$ cat src/rtl/ahb_mem_sub_if.sv
// AHB-Lite subordinate-side signals plus the request/response channel to the memory controller.
// The slave modport is the front-end's view; master is the view of everything around it.
interface ahb_mem_sub_if #(
  parameter int DataWidth = 32,
  parameter int AddrWidth = 32
);
  logic                 hsel;
  logic [AddrWidth-1:0] haddr;
  logic [1:0]           htrans;
  logic                 hwrite;
  logic [2:0]           hsize;
  logic [DataWidth-1:0] hwdata;
  logic                 hready;
  logic                 hreadyOut;
  logic                 hresp;
  logic [DataWidth-1:0] hrdata;

  logic                 memValid;
  logic [AddrWidth-1:0] memAddr;
  logic [DataWidth-1:0] memWData;
  logic                 memWrite;
  logic [2:0]           memSize;
  logic [1:0]           memResp;
  logic [DataWidth-1:0] memRData;

  modport slave (
    input  hsel, haddr, htrans, hwrite, hsize, hwdata, hready,
    input  memResp, memRData,
    output hreadyOut, hresp, hrdata,
    output memValid, memAddr, memWData, memWrite, memSize
  );

  modport master (
    output hsel, haddr, htrans, hwrite, hsize, hwdata, hready,
    output memResp, memRData,
    input  hreadyOut, hresp, hrdata,
    input  memValid, memAddr, memWData, memWrite, memSize
  );
endinterface

$ cat src/rtl/ahb_mem_sub.sv
// AHB-Lite subordinate front-end: turns accepted AHB transfers into memory-bus requests, stretches
// the data phase on memory WAIT, aborts on wait timeout and maps errors onto the two-cycle ERROR sequence.
module ahb_mem_sub #(
  parameter int DataWidth = 32,
  parameter int AddrWidth = 32,
  parameter int MaxWait   = 16
) (
  input  logic         clk,
  input  logic         nReset,
  ahb_mem_sub_if.slave bus
);

  localparam int MaxSize = $clog2(DataWidth / 8);
  localparam int CntW    = (MaxWait > 0) ? $clog2(MaxWait + 1) : 1;

  localparam logic [CntW-1:0] CntMax   = '1;
  localparam logic [CntW-1:0] LastWait = (MaxWait > 0) ? CntW'(MaxWait - 1) : '0;

  localparam logic [1:0] RespOkay = 2'b00;
  localparam logic [1:0] RespWait = 2'b10;

  typedef enum logic [1:0] {
    S_IDLE,
    S_ACCESS,
    S_ERR1,
    S_ERR2
  } state_t;

  state_t               r_state;
  state_t               w_state_next;
  logic [AddrWidth-1:0] r_addr;
  logic                 r_write;
  logic [2:0]           r_size;
  logic [CntW-1:0]      r_wait_cnt;
  logic [CntW-1:0]      w_wait_cnt_next;

  logic                 w_accept;
  logic                 w_take;
  logic                 w_oversize;
  logic                 w_misalign;
  logic                 w_legal;
  logic [AddrWidth-1:0] w_align_mask;
  logic                 w_mem_done;
  logic                 w_mem_wait;
  logic                 w_timeout;

  // Address-phase qualification and legality of the offered transfer.
  assign w_accept     = bus.hsel & bus.hready & bus.htrans[1];
  assign w_oversize   = (bus.hsize > 3'(MaxSize));
  assign w_align_mask = (AddrWidth'(1) << bus.hsize) - AddrWidth'(1);
  assign w_misalign   = |(bus.haddr & w_align_mask);
  assign w_legal      = ~w_oversize & ~w_misalign;

  assign w_mem_done = (bus.memResp == RespOkay);
  assign w_mem_wait = (bus.memResp == RespWait);
  assign w_timeout  = (MaxWait != 0) && (r_wait_cnt == LastWait);

  // A new address phase is only consumed where the previous data phase ends without a stall.
  assign w_take = w_accept & ((r_state == S_IDLE) |
                              (r_state == S_ERR2) |
                              ((r_state == S_ACCESS) & w_mem_done));

  always_ff @(posedge clk or negedge nReset) begin
    if (!nReset) begin
      r_state    <= S_IDLE;
      r_wait_cnt <= '0;
      r_addr     <= '0;
      r_write    <= 1'b0;
      r_size     <= 3'd0;
    end else begin
      r_state    <= w_state_next;
      r_wait_cnt <= w_wait_cnt_next;
      if (w_take) begin
        r_addr  <= bus.haddr;
        r_write <= bus.hwrite;
        r_size  <= bus.hsize;
      end
    end
  end

  always_comb begin
    w_state_next    = r_state;
    w_wait_cnt_next = r_wait_cnt;

    bus.hreadyOut = 1'b1;
    bus.hresp     = 1'b0;
    bus.hrdata    = '0;
    bus.memValid  = 1'b0;
    bus.memAddr   = '0;
    bus.memWData  = '0;
    bus.memWrite  = 1'b0;
    bus.memSize   = 3'd0;

    case (r_state)
      S_IDLE: begin
        if (w_take) begin
          w_state_next = w_legal ? S_ACCESS : S_ERR1;
        end else begin
          w_state_next = S_IDLE;
        end
      end

      S_ACCESS: begin
        bus.memValid = 1'b1;
        bus.memAddr  = r_addr;
        bus.memWrite = r_write;
        bus.memSize  = r_size;
        bus.memWData = bus.hwdata;
        if (w_mem_done) begin
          bus.hrdata = bus.memRData;
          if (w_take) begin
            w_state_next = w_legal ? S_ACCESS : S_ERR1;
          end else begin
            w_state_next = S_IDLE;
          end
        end else if (w_mem_wait) begin
          bus.hreadyOut = 1'b0;
          if (w_timeout) begin
            w_state_next = S_ERR1;
          end
          if (r_wait_cnt != CntMax) begin
            w_wait_cnt_next = r_wait_cnt + CntW'(1);
          end
        end else begin
          // Memory ERROR (or reserved code) already is the first ERROR cycle.
          bus.hreadyOut = 1'b0;
          bus.hresp     = 1'b1;
          w_state_next  = S_ERR2;
        end
      end

      S_ERR1: begin
        bus.hreadyOut = 1'b0;
        bus.hresp     = 1'b1;
        w_state_next  = S_ERR2;
      end

      S_ERR2: begin
        bus.hresp = 1'b1;
        if (w_take) begin
          w_state_next = w_legal ? S_ACCESS : S_ERR1;
        end else begin
          w_state_next = S_IDLE;
        end
      end

      default: begin
        w_state_next = S_IDLE;
      end
    endcase

    if (w_take) begin
      w_wait_cnt_next = '0;
    end
  end

endmodule

$ cat src/flat_wrapper.sv
// flat-port wrapper written by rule: the top's interface ports become plain ports
module ahb_mem_sub_flat 
#(
  parameter int DataWidth = 32,
  parameter int AddrWidth = 32,
  parameter int MaxWait   = 16
)
  (clk, nReset, bus_hsel, bus_haddr, bus_htrans, bus_hwrite, bus_hsize, bus_hwdata, bus_hready, bus_memResp, bus_memRData, bus_hreadyOut, bus_hresp, bus_hrdata, bus_memValid, bus_memAddr, bus_memWData, bus_memWrite, bus_memSize);
  ahb_mem_sub_if #(.DataWidth(DataWidth), .AddrWidth(AddrWidth)) bus_i ();
  input  logic clk;
  input  logic nReset;
  input wire logic [$bits(bus_i.hsel)-1:0] bus_hsel;
  input wire logic [$bits(bus_i.haddr)-1:0] bus_haddr;
  input wire logic [$bits(bus_i.htrans)-1:0] bus_htrans;
  input wire logic [$bits(bus_i.hwrite)-1:0] bus_hwrite;
  input wire logic [$bits(bus_i.hsize)-1:0] bus_hsize;
  input wire logic [$bits(bus_i.hwdata)-1:0] bus_hwdata;
  input wire logic [$bits(bus_i.hready)-1:0] bus_hready;
  input wire logic [$bits(bus_i.memResp)-1:0] bus_memResp;
  input wire logic [$bits(bus_i.memRData)-1:0] bus_memRData;
  output wire logic [$bits(bus_i.hreadyOut)-1:0] bus_hreadyOut;
  output wire logic [$bits(bus_i.hresp)-1:0] bus_hresp;
  output wire logic [$bits(bus_i.hrdata)-1:0] bus_hrdata;
  output wire logic [$bits(bus_i.memValid)-1:0] bus_memValid;
  output wire logic [$bits(bus_i.memAddr)-1:0] bus_memAddr;
  output wire logic [$bits(bus_i.memWData)-1:0] bus_memWData;
  output wire logic [$bits(bus_i.memWrite)-1:0] bus_memWrite;
  output wire logic [$bits(bus_i.memSize)-1:0] bus_memSize;
  assign bus_i.hsel = bus_hsel;
  assign bus_i.haddr = bus_haddr;
  assign bus_i.htrans = bus_htrans;
  assign bus_i.hwrite = bus_hwrite;
  assign bus_i.hsize = bus_hsize;
  assign bus_i.hwdata = bus_hwdata;
  assign bus_i.hready = bus_hready;
  assign bus_i.memResp = bus_memResp;
  assign bus_i.memRData = bus_memRData;
  assign bus_hreadyOut = bus_i.hreadyOut;
  assign bus_hresp = bus_i.hresp;
  assign bus_hrdata = bus_i.hrdata;
  assign bus_memValid = bus_i.memValid;
  assign bus_memAddr = bus_i.memAddr;
  assign bus_memWData = bus_i.memWData;
  assign bus_memWrite = bus_i.memWrite;
  assign bus_memSize = bus_i.memSize;
  ahb_mem_sub #(.DataWidth(DataWidth), .AddrWidth(AddrWidth), .MaxWait(MaxWait)) u_core (.clk(clk), .nReset(nReset), .bus(bus_i));
endmodule
$ cat config.mk
export PLATFORM = ihp-sg13g2
export DESIGN_NAME = ahb_mem_sub_flat
export DESIGN_NICKNAME = d
export VERILOG_FILES = /design/src/rtl/ahb_mem_sub_if.sv /design/src/rtl/ahb_mem_sub.sv /design/src/flat_wrapper.sv
export SDC_FILE = /design/constraint.sdc
export NUM_CORES = 1
export LEC_CHECK = 0
export BUFFER_PORTS_ARGS = -buffer_cell sg13g2_buf_4
export CORE_ASPECT_RATIO = 1.4
export CORE_MARGIN = 20
export CORE_UTILIZATION = 45
export CTS_CLUSTER_DIAMETER = 100
export CTS_CLUSTER_SIZE = 8
export DETAILED_ROUTE_END_ITERATION = 7
export PLACE_DENSITY_LB_ADDON = 0.3
export SLEW_MARGIN = 20
export SYNTH_ARGS = -nofsm -noshare
export SYNTH_HDL_FRONTEND = slang
export SYNTH_SLANG_ARGS = --single-unit
$ cat constraint.sdc
create_clock -name clk -period 2.4 [get_ports clk]
set_input_delay 0 -clock clk [delete_from_list [all_inputs] [get_ports clk]]
set_output_delay 0 -clock clk [all_outputs]
set_load 0.02 [all_outputs]
==> report_table.html, run 1 <==
<table>
<tr><th>Metric</th><th>Value</th></tr>
<tr><th colspan="2">Cells and area</th></tr>
<tr><td>Fraction of final layout cells sized beyond drive strength 1</td><td>43.6%</td></tr>
<tr><td>Ant diodes</td><td>0</td></tr>
<tr><td>Most frequent standard cell in the layout excluding fill and tap cells</td><td>sg13g2_buf_4</td></tr>
<tr><td>Fillers</td><td>around 200</td></tr>
<tr><td>Area added between synthesis and finish</td><td>90.8%</td></tr>
<tr><td>Commonest cells after routing, fill and taps aside</td><td>218 x sg13g2_buf_4, 100 x sg13g2_and2_1, 43 x sg13g2_dfrbpq_1, 39 x sg13g2_dlygate4sd3_1, 36 x sg13g2_mux2_1</td></tr>
<tr><td>Post-route standard cell area excluding fillers</td><td>8080 µm²</td></tr>
<tr><td>Number of nets in the finished design</td><td>612</td></tr>
<tr><th colspan="2">STA</th></tr>
<tr><td>Peak clock frequency supported by timing</td><td>0.612 GHz</td></tr>
<tr><td>Transition at the pin with the smallest max-transition slack</td><td>~0.55 ns</td></tr>
<tr><td>Worst Hold Slack</td><td>0.0454 ns</td></tr>
<tr><td>Crit path time final</td><td>approximately 1.6 ns</td></tr>
<tr><td>Final-report hold violation count</td><td>0</td></tr>
<tr><td>Share of the clock period used by the worst path after layout</td><td>68.0%</td></tr>
<tr><td>Fin Setup TNS</td><td>0 ns</td></tr>
<tr><td>Finish-stage setup viols</td><td>0</td></tr>
<tr><td>Worst clock skew</td><td>0.0100 ns</td></tr>
<tr><td>Setup repair after global routing missed its margin</td><td>no</td></tr>
<tr><td>Worst slew slack as a fraction of its limit</td><td>between 70% and 80%</td></tr>
<tr><td>Number of pins with negative max-slew slack in the final report</td><td>0</td></tr>
<tr><td>Max-fanout violation count</td><td>0</td></tr>
<tr><th colspan="2">Detailed routing</th></tr>
<tr><td>Metal4 Routed Length</td><td>900 µm</td></tr>
<tr><td>Detailed Route Iter0 Violations</td><td>199</td></tr>
<tr><td>Total iterations of the first detailed-routing run</td><td>4</td></tr>
<tr><td>Detail-routed net length per standard cell</td><td>34.7 µm</td></tr>
<tr><td>Remaining routing DRC violations</td><td>0</td></tr>
<tr><td>Sum of routed wire length over all layers</td><td>17600 µm</td></tr>
<tr><td>Via count of the routed design</td><td>~2.8k</td></tr>
<tr><td>Total Metal3 wirelength after detailed routing</td><td>7770 µm</td></tr>
<tr><td>Metal2 layer wirelength in the final routing</td><td>8900 µm</td></tr>
<tr><td>Vias per cell</td><td>5.55</td></tr>
<tr><td>Post-DRT Antenna Nets</td><td>0</td></tr>
<tr><th colspan="2">Clock network</th></tr>
<tr><td>Clock buffers created by TritonCTS</td><td>9</td></tr>
<tr><td>Insertion delay of the later-clocked pin in the worst-skew pair</td><td>0.23 ns</td></tr>
<tr><td>Cells resized by post-CTS repair</td><td>0</td></tr>
<tr><td>TritonCTS Sinks</td><td>43</td></tr>
<tr><td>Clock tree from TritonCTS</td><td>built</td></tr>
<tr><td>CTS Buffer Depth</td><td>2</td></tr>
<tr><td>Clock tree root buffer cell</td><td>sg13g2_buf_4</td></tr>
<tr><td>Number of post-CTS setup repair buffers</td><td>0</td></tr>
<tr><td>H-tree depth</td><td>3</td></tr>
<tr><td>Clk slew on worst S/H paths</td><td>0.05 ns</td></tr>
<tr><th colspan="2">Power and ir drop</th></tr>
<tr><td>Share of total power consumed by net switching</td><td>about 30%</td></tr>
<tr><td>Max VDD drop</td><td>about 3400 µV</td></tr>
<tr><td>Switch Pwr</td><td>1.03 mW</td></tr>
<tr><td>Ratio of total power to cell area</td><td>420 nW/µm²</td></tr>
<tr><td>Static power due to leakage</td><td>approximately 170 nW</td></tr>
<tr><td>Part of the power in registers</td><td>46.3%</td></tr>
<tr><td>Logic pwr share</td><td>44.2%</td></tr>
<tr><td>Proportion of power drawn by the clock network</td><td>9.5%</td></tr>
<tr><td>Internal Power</td><td>approximately 2.4 mW</td></tr>
<tr><th colspan="2">Synthesis</th></tr>
<tr><td>Yosys reg bits</td><td>43</td></tr>
<tr><td>Largest family of logic cells by synthesized area</td><td>simple AND/OR/NAND/NOR gates</td></tr>
<tr><td>Distinct cell type count after synthesis</td><td>23</td></tr>
<tr><td>Simple logic cell fraction of the synthesized area</td><td>between 20% and 30%</td></tr>
<tr><td>Number of synthesis warnings</td><td>1</td></tr>
<tr><td>Mux cell area share after synthesis</td><td>approximately 15%</td></tr>
<tr><td>Compound-Gate Fraction of Synth Area</td><td>between 2 and 3%</td></tr>
<tr><td>Average instance area after synthesis</td><td>18.1 µm²</td></tr>
<tr><td>Xor/xnor share of the synthesized area</td><td>0%</td></tr>
<tr><td>Post-synth design cell area</td><td>4230 µm²</td></tr>
<tr><td>Portion of the post-synthesis area used by sequential elements</td><td>49.8%</td></tr>
<tr><td>Net count after synthesis</td><td>342</td></tr>
<tr><td>Number of cells produced by synthesis</td><td>about 230</td></tr>
<tr><th colspan="2">Placement</th></tr>
<tr><td>Placed inst area</td><td>7280 µm²</td></tr>
<tr><td>Final HPWL from detailed placement</td><td>12300 µm</td></tr>
<tr><td>I/O Buffers</td><td>approximately 210</td></tr>
<tr><td>Weighted congestion at the end of routability-driven global placement</td><td>0.556</td></tr>
<tr><th colspan="2">Global route</th></tr>
<tr><td>Via count of the first global-routing pass</td><td>a little under 3k</td></tr>
<tr><td>Number of antenna violations at the first check in global routing</td><td>0</td></tr>
<tr><td>Largest net degree at the start of global routing</td><td>9</td></tr>
<tr><td>Aggregate global routing overflow</td><td>0</td></tr>
<tr><td>Global routing usage summed across all routing layers</td><td>12.6%</td></tr>
<tr><td>Global-route wire length before repair</td><td>25000 µm</td></tr>
<tr><th colspan="2">Outcome</th></tr>
<tr><td>Run status</td><td>finished clean</td></tr>
<tr><th colspan="2">Critical path</th></tr>
<tr><td>Type of destination of the critical path</td><td>flop</td></tr>
<tr><td>Launching element type of the critical path</td><td>flop</td></tr>
<tr><td>Crit path DAT</td><td>1.74 ns</td></tr>
<tr><td>Reg-to-reg setup timing slack</td><td>~0.77 ns</td></tr>
<tr><td>Worst path required time</td><td>2.51 ns</td></tr>
<tr><td>Maximum net fanout on the critical path</td><td>8</td></tr>
<tr><td>Crit Path Class</td><td>reg -&gt; reg</td></tr>
<tr><th colspan="2">Floorplanning</th></tr>
<tr><td>IO Pins</td><td>211</td></tr>
<tr><td>Die X-Extent</td><td>122 µm</td></tr>
<tr><td>Initial core utilization</td><td>47.3%</td></tr>
<tr><td>Die height</td><td>approximately 150 µm</td></tr>
<tr><td>Die footprint</td><td>18900 µm²</td></tr>
<tr><td>Total number of tap cells</td><td>0</td></tr>
<tr><td>Row count</td><td>29</td></tr>
<tr><td>Core Region</td><td>8940 µm²</td></tr>
<tr><th colspan="2">Run</th></tr>
<tr><td>Number of max-cap violations</td><td>0</td></tr>
<tr><th colspan="2">Min path</th></tr>
<tr><td>Worst min path class</td><td>in -&gt; reg</td></tr>
</table>
==> final cells by class <==
| class | instances | area, µm² | share of cell area (%) |
|---|---|---|---|
| multi-input combinational | 172 | 1930 | 23.9 |
| inverter | 4 | 23.6 | 0.292 |
| timing repair buffer | 274 | 3860 | 47.8 |
| clock inverter | 5 | 27.2 | 0.337 |
| clock buffer | 9 | 131 | 1.62 |
| sequential | 43 | 2110 | 26.1 |
==> per-stage QoR <==
stage | setup WS, ns | cells | util (%) | total power [mW]
4_1_cts | 0.859 | 507 | 90.3 | 3.30
2_1_floorplan | 1.28 | 234 | - | 2.24
6_report | 0.767 | 507 | 90.3 | 3.40
3_3_place_gp | 0.949 | 454 | 81.4 | 2.91
5_1_grt | 0.705 | 507 | 90.3 | 3.53
3_5_place_dp | 0.866 | 454 | 81.4 | 2.96
==> layer usage <==
layer,GRT usage (%),vias to the layer above,part of all wire (%)
Metal4,0.468,3,5.1
Metal2,33.3,1347,51
Metal5,0,-,0.11
Metal1,-,1349,-
Metal3,18.2,117,44
==> cells in the mapped netlist <==
cell type	n	area, µm²
sg13g2_or2_1	1	9.07
sg13g2_a221oi_1	1	14.5
sg13g2_nor3_1	6	54.4
sg13g2_nor2_1	4	29.0
sg13g2_a21oi_1	4	36.3
sg13g2_nor2b_1	1	9.07
sg13g2_a21o_1	1	12.7
sg13g2_nand2b_2	1	14.5
sg13g2_o21ai_1	2	18.1
sg13g2_inv_2	1	7.26
sg13g2_buf_8	4	94.3
sg13g2_nor4_1	1	10.9
sg13g2_and2_1	100	907
sg13g2_a21oi_2	1	14.5
sg13g2_nand4_1	2	21.8
sg13g2_a22oi_1	1	10.8
sg13g2_mux2_1	36	653
sg13g2_and4_1	4	58.1
sg13g2_buf_1	11	79.8
sg13g2_and3_1	2	25.4
sg13g2_dfrbpq_1	43	2110
sg13g2_inv_1	3	16.3
sg13g2_nand2_1	4	29.0
==> registers in the layout, indices dropped and copies added, names as in the netlist <==
signal             cells
u_core.r_size          3
u_core.r_write         1
u_core.r_addr         32
u_core.r_state         2
u_core.r_wait_cnt      5
==> final timing paths <==
check / from / to / depth (start not counted)
min in group asynchronous: nReset / u_core.r_addr[16] / 2
worst min-delay path: bus_memResp[0] / u_core.r_state[0] / 3
max in group asynchronous: nReset / u_core.r_addr[13] / 5
worst max register to register: u_core.r_state[1] / u_core.r_addr[12] / 7
worst min register to register: u_core.r_addr[20] / u_core.r_addr[20] / 1
worst max-delay path: u_core.r_state[1] / u_core.r_addr[12] / 7
==> power by group through the flow <==
stage	logic, mW	registers [mW]	clock network, mW
after detailed placement	1.41	1.55	0
after global placement	1.37	1.54	0
final	1.50	1.57	0.324
after CTS	1.45	1.54	0.303
after floorplan	0.730	1.51	0
after global routing	1.59	1.59	0.347
==> logic make-up after synthesis <==
group	after synthesis
buf+inv	19
mux	36
simple gates	126
flops	43
compound gates	10
==> critical path: stages, from the launching register on <==
cell and delay [ns]:
sg13g2_dfrbpq_1 0.20, sg13g2_nand2b_2 0.12, sg13g2_inv_2 0.08, sg13g2_a21oi_2 0.14, sg13g2_and4_1 0.32, sg13g2_buf_1 0.21, sg13g2_buf_1 0.24, sg13g2_mux2_1 0.21
==> timing repair <==
item                                    4_1_cts  5_1_grt
endpoints found under the hold margin        40        0
hold buffers                                 39        0
endpoints found under the setup margin        0        0
Power figures use the tool's default switching activity.
==> inputs of run 2 (changes only) <==
--- a/config.mk
+++ b/config.mk
@@ -8,7 +8,7 @@
 export BUFFER_PORTS_ARGS = -buffer_cell sg13g2_buf_4
 export CORE_ASPECT_RATIO = 1.4
 export CORE_MARGIN = 20
-export CORE_UTILIZATION = 45
+export CORE_UTILIZATION = 38
 export CTS_CLUSTER_DIAMETER = 100
 export CTS_CLUSTER_SIZE = 8
 export DETAILED_ROUTE_END_ITERATION = 7
==> constraint.sdc (replaced) <==
create_clock -name clk -period 1.39 [get_ports clk]
set_input_delay 0 -clock clk [delete_from_list [all_inputs] [get_ports clk]]
set_output_delay 0 -clock clk [all_outputs]
set_load 0.02 [all_outputs]
==> run 2 against run 1 <==
  * Clock-buffer cell count is the same
  * First-iteration DRC count shrank 55%
  * Final area grew 1.8%
  * Worst hold slack lost 0.020 ns
  * Core utilization shrank 14 points
  * Sequential share of layout area shrank 0.46 points
  * Register-to-register slack lost 0.68 ns
  * Sequential power grew 70%
  * Clock skew shrank 0.0037 ns
  * Via count shrank 12%
  * Fmax grew 26%
  * Critical path depth shrank 1
  * Largest cell class unchanged
==> report_table.html, run 2 (synthesis gave the netlist of run 1 again) <==
<table>
<tr><th>Metric</th><th>Value</th></tr>
<tr><th colspan="2">Critical path</th></tr>
<tr><td>Crit path DAT</td><td>1.40 ns (-0.34 ns)</td></tr>
<tr><td>Maximum net fanout on the critical path</td><td>8 (unchanged)</td></tr>
<tr><td>Type of destination of the critical path</td><td>flop</td></tr>
<tr><td>Worst path required time</td><td>1.49 ns (-1.02 ns)</td></tr>
<tr><td>Launching element type of the critical path</td><td>flop</td></tr>
<tr><td>Crit Path Class</td><td>reg -&gt; reg</td></tr>
<tr><th colspan="2">Power and ir drop</th></tr>
<tr><td>Proportion of power drawn by the clock network</td><td>9.0% (-0.5 points)</td></tr>
<tr><td>Share of total power consumed by net switching</td><td>27.7% (-2.6 points)</td></tr>
<tr><td>Part of the power in registers</td><td>46.3% (about the same)</td></tr>
<tr><td>Max VDD drop</td><td>6560 µV (+96%)</td></tr>
<tr><td>Ratio of total power to cell area</td><td>701 nW/µm² (+67%)</td></tr>
<tr><td>Switch Pwr</td><td>1.60 mW (+55%)</td></tr>
<tr><td>Internal Power</td><td>4.16 mW (+76%)</td></tr>
<tr><td>Logic pwr share</td><td>44.8% (+0.6 points)</td></tr>
<tr><td>Post-route total power</td><td>5.76 mW (+70%)</td></tr>
<tr><td>Static power due to leakage</td><td>260 nW (+51%)</td></tr>
<tr><th colspan="2">Detailed routing</th></tr>
<tr><td>Total iterations of the first detailed-routing run</td><td>4 (unchanged)</td></tr>
<tr><td>Sum of routed wire length over all layers</td><td>14400 µm (-18%)</td></tr>
<tr><td>Vias per cell</td><td>4.85 (-13%)</td></tr>
<tr><td>Via count of the routed design</td><td>2485 (-12%)</td></tr>
<tr><td>Detailed Route Iter0 Violations</td><td>90 (-55%)</td></tr>
<tr><td>Post-DRT Antenna Nets</td><td>0 (unchanged)</td></tr>
<tr><td>Detail-routed net length per standard cell</td><td>28.2 µm (-19%)</td></tr>
<tr><td>Remaining routing DRC violations</td><td>0 (unchanged)</td></tr>
<tr><th colspan="2">Cells and area</th></tr>
<tr><td>Biggest registers after layout</td><td>u_core.r_addr: 32 flops, u_core.r_wait_cnt: 5 flops, u_core.r_size: 3 flops</td></tr>
<tr><td>Largest register by flop count</td><td>u_core.r_addr</td></tr>
<tr><td>Non-filler instance count after layout</td><td>512 (+0.99%)</td></tr>
<tr><td>Commonest cells after routing, fill and taps aside</td><td>222 x sg13g2_buf_4, 100 x sg13g2_and2_1, 43 x sg13g2_dfrbpq_1, 41 x sg13g2_dlygate4sd3_1, 36 x sg13g2_mux2_1</td></tr>
<tr><td>Most frequent standard cell in the layout excluding fill and tap cells</td><td>sg13g2_buf_4</td></tr>
<tr><td>Core occupancy in the finished layout</td><td>76.5% (-14 points)</td></tr>
<tr><td>Area added between synthesis and finish</td><td>94.2%</td></tr>
<tr><td>Number of nets in the finished design</td><td>617 (+0.82%)</td></tr>
<tr><td>Post-route standard cell area excluding fillers</td><td>8220 µm² (+1.8%)</td></tr>
<tr><td>Fraction of final layout cells sized beyond drive strength 1</td><td>45.5% (+1.9 points)</td></tr>
<tr><td>Flip-flop count of the largest register, all copies and words added</td><td>32 (unchanged)</td></tr>
<tr><td>Ant diodes</td><td>0 (unchanged)</td></tr>
<tr><th colspan="2">Placement</th></tr>
<tr><td>Pre-CTS setup slack</td><td>0.0851 ns (-0.781 ns)</td></tr>
<tr><td>Final HPWL from detailed placement</td><td>12000 µm (-2.5%)</td></tr>
<tr><td>Cell Count Post-Placement</td><td>456 (+0.44%)</td></tr>
<tr><td>Weighted congestion at the end of routability-driven global placement</td><td>0.538 (-3.2%)</td></tr>
<tr><td>I/O Buffers</td><td>209 (unchanged)</td></tr>
<tr><td>Placed inst area</td><td>7350 µm² (+0.90%)</td></tr>
<tr><th colspan="2">Clock network</th></tr>
<tr><td>Insertion delay of the later-clocked pin in the worst-skew pair</td><td>0.22 ns (about the same)</td></tr>
<tr><td>H-tree depth</td><td>3 (unchanged)</td></tr>
<tr><td>TritonCTS Sinks</td><td>43 (unchanged)</td></tr>
<tr><td>Clk slew on worst S/H paths</td><td>0.05 ns (about the same)</td></tr>
<tr><td>Clock tree from TritonCTS</td><td>built</td></tr>
<tr><td>Clock buffers created by TritonCTS</td><td>9 (unchanged)</td></tr>
<tr><td>CTS Buffer Depth</td><td>2 (unchanged)</td></tr>
<tr><td>Clock tree root buffer cell</td><td>sg13g2_buf_4</td></tr>
<tr><th colspan="2">STA</th></tr>
<tr><td>Worst slew slack as a fraction of its limit</td><td>84.8% (+6.9 points)</td></tr>
<tr><td>Worst Hold Slack</td><td>0.0253 ns (-0.0201 ns)</td></tr>
<tr><td>Number of pins with negative max-slew slack in the final report</td><td>0 (unchanged)</td></tr>
<tr><td>Crit path time final</td><td>1.30 ns (-0.332 ns)</td></tr>
<tr><td>Final-report hold violation count</td><td>0 (unchanged)</td></tr>
<tr><td>Transition at the pin with the smallest max-transition slack</td><td>0.381 ns (-0.173 ns)</td></tr>
<tr><td>Setup repair after global routing missed its margin</td><td>no</td></tr>
<tr><td>Fin worst setup slack</td><td>0.0896 ns (-0.678 ns)</td></tr>
<tr><td>Peak clock frequency supported by timing</td><td>0.769 GHz (+26%)</td></tr>
<tr><td>Max-fanout violation count</td><td>0 (unchanged)</td></tr>
<tr><td>Worst clock skew</td><td>0.00634 ns (-0.00369 ns)</td></tr>
<tr><td>Fin Setup TNS</td><td>0 ns (unchanged)</td></tr>
<tr><td>Share of the clock period used by the worst path after layout</td><td>93.6% (+26 points)</td></tr>
<tr><td>Finish-stage setup viols</td><td>0 (unchanged)</td></tr>
<tr><th colspan="2">Floorplanning</th></tr>
<tr><td>IO Pins</td><td>211 (unchanged)</td></tr>
<tr><td>Die footprint</td><td>21300 µm² (+13%)</td></tr>
<tr><td>Row count</td><td>32 (+10%)</td></tr>
<tr><td>Total number of tap cells</td><td>0 (unchanged)</td></tr>
<tr><td>Initial core utilization</td><td>39.4% (-7.9 points)</td></tr>
<tr><td>Core Region</td><td>10700 µm² (+20%)</td></tr>
<tr><td>Die height</td><td>165 µm (+6.5%)</td></tr>
<tr><td>Die X-Extent</td><td>129 µm (+5.9%)</td></tr>
<tr><th colspan="2">Global route</th></tr>
<tr><td>Global-route wire length before repair</td><td>20300 µm (-19%)</td></tr>
<tr><td>Largest net degree at the start of global routing</td><td>9 (unchanged)</td></tr>
<tr><td>Global routing usage summed across all routing layers</td><td>8.90% (-3.7 points)</td></tr>
<tr><td>Number of antenna violations at the first check in global routing</td><td>0 (unchanged)</td></tr>
<tr><td>Aggregate global routing overflow</td><td>0 (unchanged)</td></tr>
<tr><td>Via count of the first global-routing pass</td><td>2608 (-11%)</td></tr>
<tr><th colspan="2">Min path</th></tr>
<tr><td>Worst min path class</td><td>in -&gt; reg</td></tr>
<tr><th colspan="2">Outcome</th></tr>
<tr><td>Run status</td><td>finished clean</td></tr>
<tr><th colspan="2">Run</th></tr>
<tr><td>Number of max-cap violations</td><td>0 (unchanged)</td></tr>
</table>
[run 2: cell types whose count changed in the layout (fill, tap and decap cells not counted), sizes merged]
cell	before	now
dlygate4sd3	39	41
buf	244	247
[run 2: repair_timing]
action,CTS,global route
setup buffers,0,1
gates resized for setup,6,7
hold buffers,41,0
hold endpoints to repair,41,0
endpoints found under the setup margin,16,34
gates cloned,0,0
[run 2: per-layer routing]
metal | global-route usage [%] | part of all wire [%] | wire, µm
Metal5 | 0 | 0 | 0
Metal4 | 0.199 | 1.8 | 262
Metal3 | 12.6 | 42 | 6060
Metal2 | 24.1 | 56 | 8110
[run 2: power groups by stage]
stage | sequential [mW] | clock, mW | combinational, mW
after floorplan | 2.60 | 0 | 1.26
after global placement | 2.67 | 0 | 2.38
after detailed placement | 2.68 | 0 | 2.44
after CTS | 2.66 | 0.534 | 2.54
after global routing | 2.71 | 0.583 | 2.76
final | 2.67 | 0.516 | 2.58
[run 2: path summary, 6_finish.rpt]
path | from | slack (ns) | cells after the start | end
hold reg to reg | u_core.r_wait_cnt[4] | 0.32 | 2 | u_core.r_wait_cnt[4]
setup reg to reg | u_core.r_state[1] | 0.09 | 6 | u_core.r_addr[19]
hold / removal | bus_memResp[0] | 0.03 | 3 | u_core.r_state[0]
min in group asynchronous | nReset | 0.36 | 2 | u_core.r_addr[16]
setup / recovery | u_core.r_state[1] | 0.09 | 6 | u_core.r_addr[19]
max in group asynchronous | nReset | 0.55 | 4 | u_core.r_addr[6]
[run 2: critical path, cell delays in order, from the launching register on]
cell             delay, ns
sg13g2_dfrbpq_1       0.20
sg13g2_nand2b_2       0.11
sg13g2_inv_4          0.05
sg13g2_a21oi_2        0.10
sg13g2_and4_1         0.32
sg13g2_buf_2          0.21
sg13g2_mux2_1         0.20
[run 2: cell type report]
cell class                      count  area (µm²)
Timing Repair Buffer              279        4000
Fill cell                         430        2520
Clock inverter                      5        27.2
Inverter                            4        27.2
Sequential cell                    43        2110
Multi-Input combinational cell    172        1930
Clock buffer                        9         131
==> inputs of run 3 (changes only) <==
--- a/config.mk
+++ b/config.mk
@@ -9,6 +9,7 @@
 export CORE_ASPECT_RATIO = 1.4
 export CORE_MARGIN = 20
 export CORE_UTILIZATION = 38
+export CTS_BUF_LIST = sg13g2_buf_16
 export CTS_CLUSTER_DIAMETER = 100
 export CTS_CLUSTER_SIZE = 8
 export DETAILED_ROUTE_END_ITERATION = 7
==> run 3 against run 2 <==
  * Sequential power is essentially flat
  * Clock power grew to 2.6 times the previous value
  * Worst setup slack gained 0.026 ns
  * Critical endpoint is now u_core.r_addr[27]
  * Final area shrank 5.0%
  * Worst hold slack gained 0.0024 ns
  * Largest cell class unchanged
  * Fmax grew 2.0%
  * Combinational power shrank 5%
  * Routed wire length shrank 7.7%
  * Core utilization shrank 3.9 points
  * Die area is the same
  * Final cell count shrank 8.2%
  * Non-clock buffer count shrank 42
==> report_table.html, run 3 (synthesis gave the netlist of run 1 again) <==
<table>
<tr><th>Metric</th><th>Value</th></tr>
<tr><th colspan="2">Outcome</th></tr>
<tr><td>Run status</td><td>finished clean</td></tr>
<tr><th colspan="2">Detailed routing</th></tr>
<tr><td>Metal4 Routed Length</td><td>48 µm (-82%)</td></tr>
<tr><td>Detailed Route Iter0 Violations</td><td>88 (-2.2%)</td></tr>
<tr><td>Remaining routing DRC violations</td><td>0 (unchanged)</td></tr>
<tr><td>Metal2 layer wirelength in the final routing</td><td>7410 µm (-8.6%)</td></tr>
<tr><td>Via count of the routed design</td><td>2267 (-8.8%)</td></tr>
<tr><td>Detail-routed net length per standard cell</td><td>28.3 µm (+0.49%)</td></tr>
<tr><td>Total iterations of the first detailed-routing run</td><td>4 (unchanged)</td></tr>
<tr><td>Post-DRT Antenna Nets</td><td>0 (unchanged)</td></tr>
<tr><td>Vias per cell</td><td>4.82 (-0.62%)</td></tr>
<tr><td>Sum of routed wire length over all layers</td><td>13300 µm (-7.7%)</td></tr>
<tr><td>Total Metal3 wirelength after detailed routing</td><td>5850 µm (-3.5%)</td></tr>
<tr><th colspan="2">Critical path</th></tr>
<tr><td>Delay of the slowest cell on the worst path</td><td>0.30 ns (-0.02 ns)</td></tr>
<tr><td>Cells along the critical path</td><td>nand2b_2, inv_2, a21oi_2, and4_2, buf_2, mux2_1</td></tr>
<tr><td>Worst path required time</td><td>1.43 ns (-0.06 ns)</td></tr>
<tr><td>Slowest stage cell, crit path</td><td>sg13g2_and4_2</td></tr>
<tr><td>Maximum net fanout on the critical path</td><td>8 (unchanged)</td></tr>
<tr><td>Worst reg-to-reg path cell count</td><td>6 (unchanged)</td></tr>
<tr><td>Crit path DAT</td><td>1.32 ns (-0.08 ns)</td></tr>
<tr><td>Launching element type of the critical path</td><td>flop</td></tr>
<tr><td>Type of destination of the critical path</td><td>flop</td></tr>
<tr><td>Crit Path Class</td><td>reg -&gt; reg</td></tr>
<tr><th colspan="2">Cells and area</th></tr>
<tr><td>Number of nets in the finished design</td><td>575 (-6.8%)</td></tr>
<tr><td>Commonest cells after routing, fill and taps aside</td><td>211 x sg13g2_buf_4, 100 x sg13g2_and2_1, 43 x sg13g2_dfrbpq_1, 36 x sg13g2_mux2_1, 17 x sg13g2_buf_1</td></tr>
<tr><td>Biggest registers after layout</td><td>u_core.r_addr: 32 flops, u_core.r_wait_cnt: 5 flops, u_core.r_size: 3 flops</td></tr>
<tr><td>Core occupancy in the finished layout</td><td>72.7% (-3.9 points)</td></tr>
<tr><td>Flip-flop count of the largest register, all copies and words added</td><td>32 (unchanged)</td></tr>
<tr><td>Area added between synthesis and finish</td><td>84.4%</td></tr>
<tr><td>Ant diodes</td><td>0 (unchanged)</td></tr>
<tr><td>Most frequent standard cell in the layout excluding fill and tap cells</td><td>sg13g2_buf_4</td></tr>
<tr><td>Fraction of final layout cells sized beyond drive strength 1</td><td>49.6% (+4.1 points)</td></tr>
<tr><td>Largest register by flop count</td><td>u_core.r_addr</td></tr>
<tr><td>Fillers</td><td>473 (+10%)</td></tr>
<tr><th colspan="2">Clock network</th></tr>
<tr><td>CTS Buffer Depth</td><td>2 (unchanged)</td></tr>
<tr><td>Insertion delay of the later-clocked pin in the worst-skew pair</td><td>0.16 ns (-0.06 ns)</td></tr>
<tr><td>Clk slew on worst S/H paths</td><td>0.02 ns (-0.03 ns)</td></tr>
<tr><td>Clock buffers created by TritonCTS</td><td>9 (unchanged)</td></tr>
<tr><td>Clock tree from TritonCTS</td><td>built</td></tr>
<tr><td>Clock tree root buffer cell</td><td>sg13g2_buf_16</td></tr>
<tr><td>H-tree depth</td><td>3 (unchanged)</td></tr>
<tr><td>Number of post-CTS setup repair buffers</td><td>0 (unchanged)</td></tr>
<tr><td>TritonCTS Sinks</td><td>43 (unchanged)</td></tr>
<tr><th colspan="2">STA</th></tr>
<tr><td>Share of the clock period used by the worst path after layout</td><td>91.7% (-1.9 points)</td></tr>
<tr><td>Final-report hold violation count</td><td>0 (unchanged)</td></tr>
<tr><td>Number of pins with negative max-slew slack in the final report</td><td>0 (unchanged)</td></tr>
<tr><td>Worst clock skew</td><td>0.00287 ns (-0.00347 ns)</td></tr>
<tr><td>Max-fanout violation count</td><td>0 (unchanged)</td></tr>
<tr><td>Transition at the pin with the smallest max-transition slack</td><td>0.377 ns (-0.00344 ns)</td></tr>
<tr><td>Finish-stage setup viols</td><td>0 (unchanged)</td></tr>
<tr><td>Worst slew slack as a fraction of its limit</td><td>84.9% (+0.14 points)</td></tr>
<tr><td>Crit path time final</td><td>1.27 ns (-0.0259 ns)</td></tr>
<tr><td>Peak clock frequency supported by timing</td><td>0.785 GHz (+2.0%)</td></tr>
<tr><td>Fin Setup TNS</td><td>0 ns (unchanged)</td></tr>
<tr><th colspan="2">Floorplanning</th></tr>
<tr><td>Row count</td><td>32 (unchanged)</td></tr>
<tr><td>IO Pins</td><td>211 (unchanged)</td></tr>
<tr><td>Core Region</td><td>10700 µm² (unchanged)</td></tr>
<tr><td>Total number of tap cells</td><td>0 (unchanged)</td></tr>
<tr><td>Die footprint</td><td>21300 µm² (unchanged)</td></tr>
<tr><td>Initial core utilization</td><td>39.4% (unchanged)</td></tr>
<tr><td>Die X-Extent</td><td>129 µm (unchanged)</td></tr>
<tr><td>Die height</td><td>165 µm (unchanged)</td></tr>
<tr><th colspan="2">Power and ir drop</th></tr>
<tr><td>Post-route total power</td><td>6.44 mW (+12%)</td></tr>
<tr><td>Part of the power in registers</td><td>41.3% (-5.0 points)</td></tr>
<tr><td>Logic pwr share</td><td>38.0% (-6.8 points)</td></tr>
<tr><td>Switch Pwr</td><td>1.65 mW (+3.1%)</td></tr>
<tr><td>Proportion of power drawn by the clock network</td><td>20.7% (+12 points)</td></tr>
<tr><td>Static power due to leakage</td><td>276 nW (+6.2%)</td></tr>
<tr><td>Ratio of total power to cell area</td><td>825 nW/µm² (+18%)</td></tr>
<tr><td>Internal Power</td><td>4.79 mW (+15%)</td></tr>
<tr><td>Max VDD drop</td><td>10700 µV (+63%)</td></tr>
<tr><td>Share of total power consumed by net switching</td><td>25.6% (-2.2 points)</td></tr>
<tr><th colspan="2">Placement</th></tr>
<tr><td>I/O Buffers</td><td>209 (unchanged)</td></tr>
<tr><td>Final HPWL from detailed placement</td><td>12000 µm (unchanged)</td></tr>
<tr><td>Weighted congestion at the end of routability-driven global placement</td><td>0.538 (unchanged)</td></tr>
<tr><th colspan="2">Global route</th></tr>
<tr><td>Via count of the first global-routing pass</td><td>2419 (-7.2%)</td></tr>
<tr><td>Global routing usage summed across all routing layers</td><td>8.33% (-0.57 points)</td></tr>
<tr><td>Global-route wire length before repair</td><td>18700 µm (-7.7%)</td></tr>
<tr><td>Number of antenna violations at the first check in global routing</td><td>0 (unchanged)</td></tr>
<tr><td>Largest net degree at the start of global routing</td><td>9 (unchanged)</td></tr>
<tr><td>Aggregate global routing overflow</td><td>0 (unchanged)</td></tr>
<tr><th colspan="2">Run</th></tr>
<tr><td>Number of max-cap violations</td><td>0 (unchanged)</td></tr>
<tr><th colspan="2">Min path</th></tr>
<tr><td>Worst min path class</td><td>in -&gt; reg</td></tr>
<tr><td>Min-Delay Path Depth</td><td>3 (unchanged)</td></tr>
</table>
==> run 3: cell types whose count changed in the layout (fill, tap and decap cells not counted) <==
cell / change
sg13g2_buf_2: +1
sg13g2_inv_2: +1
sg13g2_and4_1: -1
sg13g2_dlygate4sd3_1: -41
sg13g2_inv_4: -1
sg13g2_and4_2: +1
sg13g2_buf_4: -11
sg13g2_buf_16: +9
==> run 3: area by class of cell <==
type | count | area (µm²) | area share (%)
Clock buffer | 9 | 408 | 5.23
Clock inverter | 5 | 27.2 | 0.349
Inverter | 4 | 23.6 | 0.302
Multi-Input combinational cell | 172 | 1930 | 24.7
Sequential cell | 43 | 2110 | 27.0
Timing Repair Buffer | 237 | 3310 | 42.4
==> run 3: final timing paths <==
kind | to | start | slack [ns]
max in group asynchronous | u_core.r_addr[6] | nReset | 0.86
worst min-delay path | u_core.r_state[1] | bus_hsel | 0.03
worst max-delay path | u_core.r_addr[27] | u_core.r_state[1] | 0.12
worst min register to register | u_core.r_wait_cnt[4] | u_core.r_wait_cnt[4] | 0.31
min in group asynchronous | u_core.r_addr[16] | nReset | 0.04
worst max register to register | u_core.r_addr[27] | u_core.r_state[1] | 0.12
==> run 3: repair_timing <==
| item | 4_1_cts | 5_1_grt |
|---|---|---|
| resized for setup | 3 | 7 |
| setup endpoints to repair | 16 | 22 |
| hold buffers | 0 | 0 |
| cloned | 0 | 0 |
==> run 3: power groups by stage <==
stage               Sequential, mW  Clock, mW  Combinational, mW
global placement              2.67          0               2.38
global route                  2.71       1.39               2.63
detailed placement            2.68          0               2.44
finish                        2.66       1.33               2.44
floorplan                     2.60          0               1.26
CTS                           2.67       1.35               2.45
==> run 3: metal layers <==
metal   vias up  track usage, %  share of wire, %
Metal5        -               0                 0
Metal3       15            12.5                44
Metal2      976            21.8                56
Metal1     1276               -                 -
Metal4        0               0              0.36
==> run 3: metrics by stage <==
step	instances	cell area (µm²)	setup WS [ns]	hold WS [ns]
CTS	470	7790	0.0191	0.0108
floorplan	234	4230	0.272	0.0955
detailed placement	456	7350	0.0851	0.189
global placement	456	7350	0.117	0.186
finish	470	7810	0.116	0.0277
global route	470	7810	-0.00193	0.0192
==> run 3: worst max-delay path: cells and delay by family, from the launching register on <==
family	cells	cell delay, ns
simple gates	2	0.41
mux	1	0.19
compound gates	1	0.11
buf+inv	2	0.27
flops	1	0.19
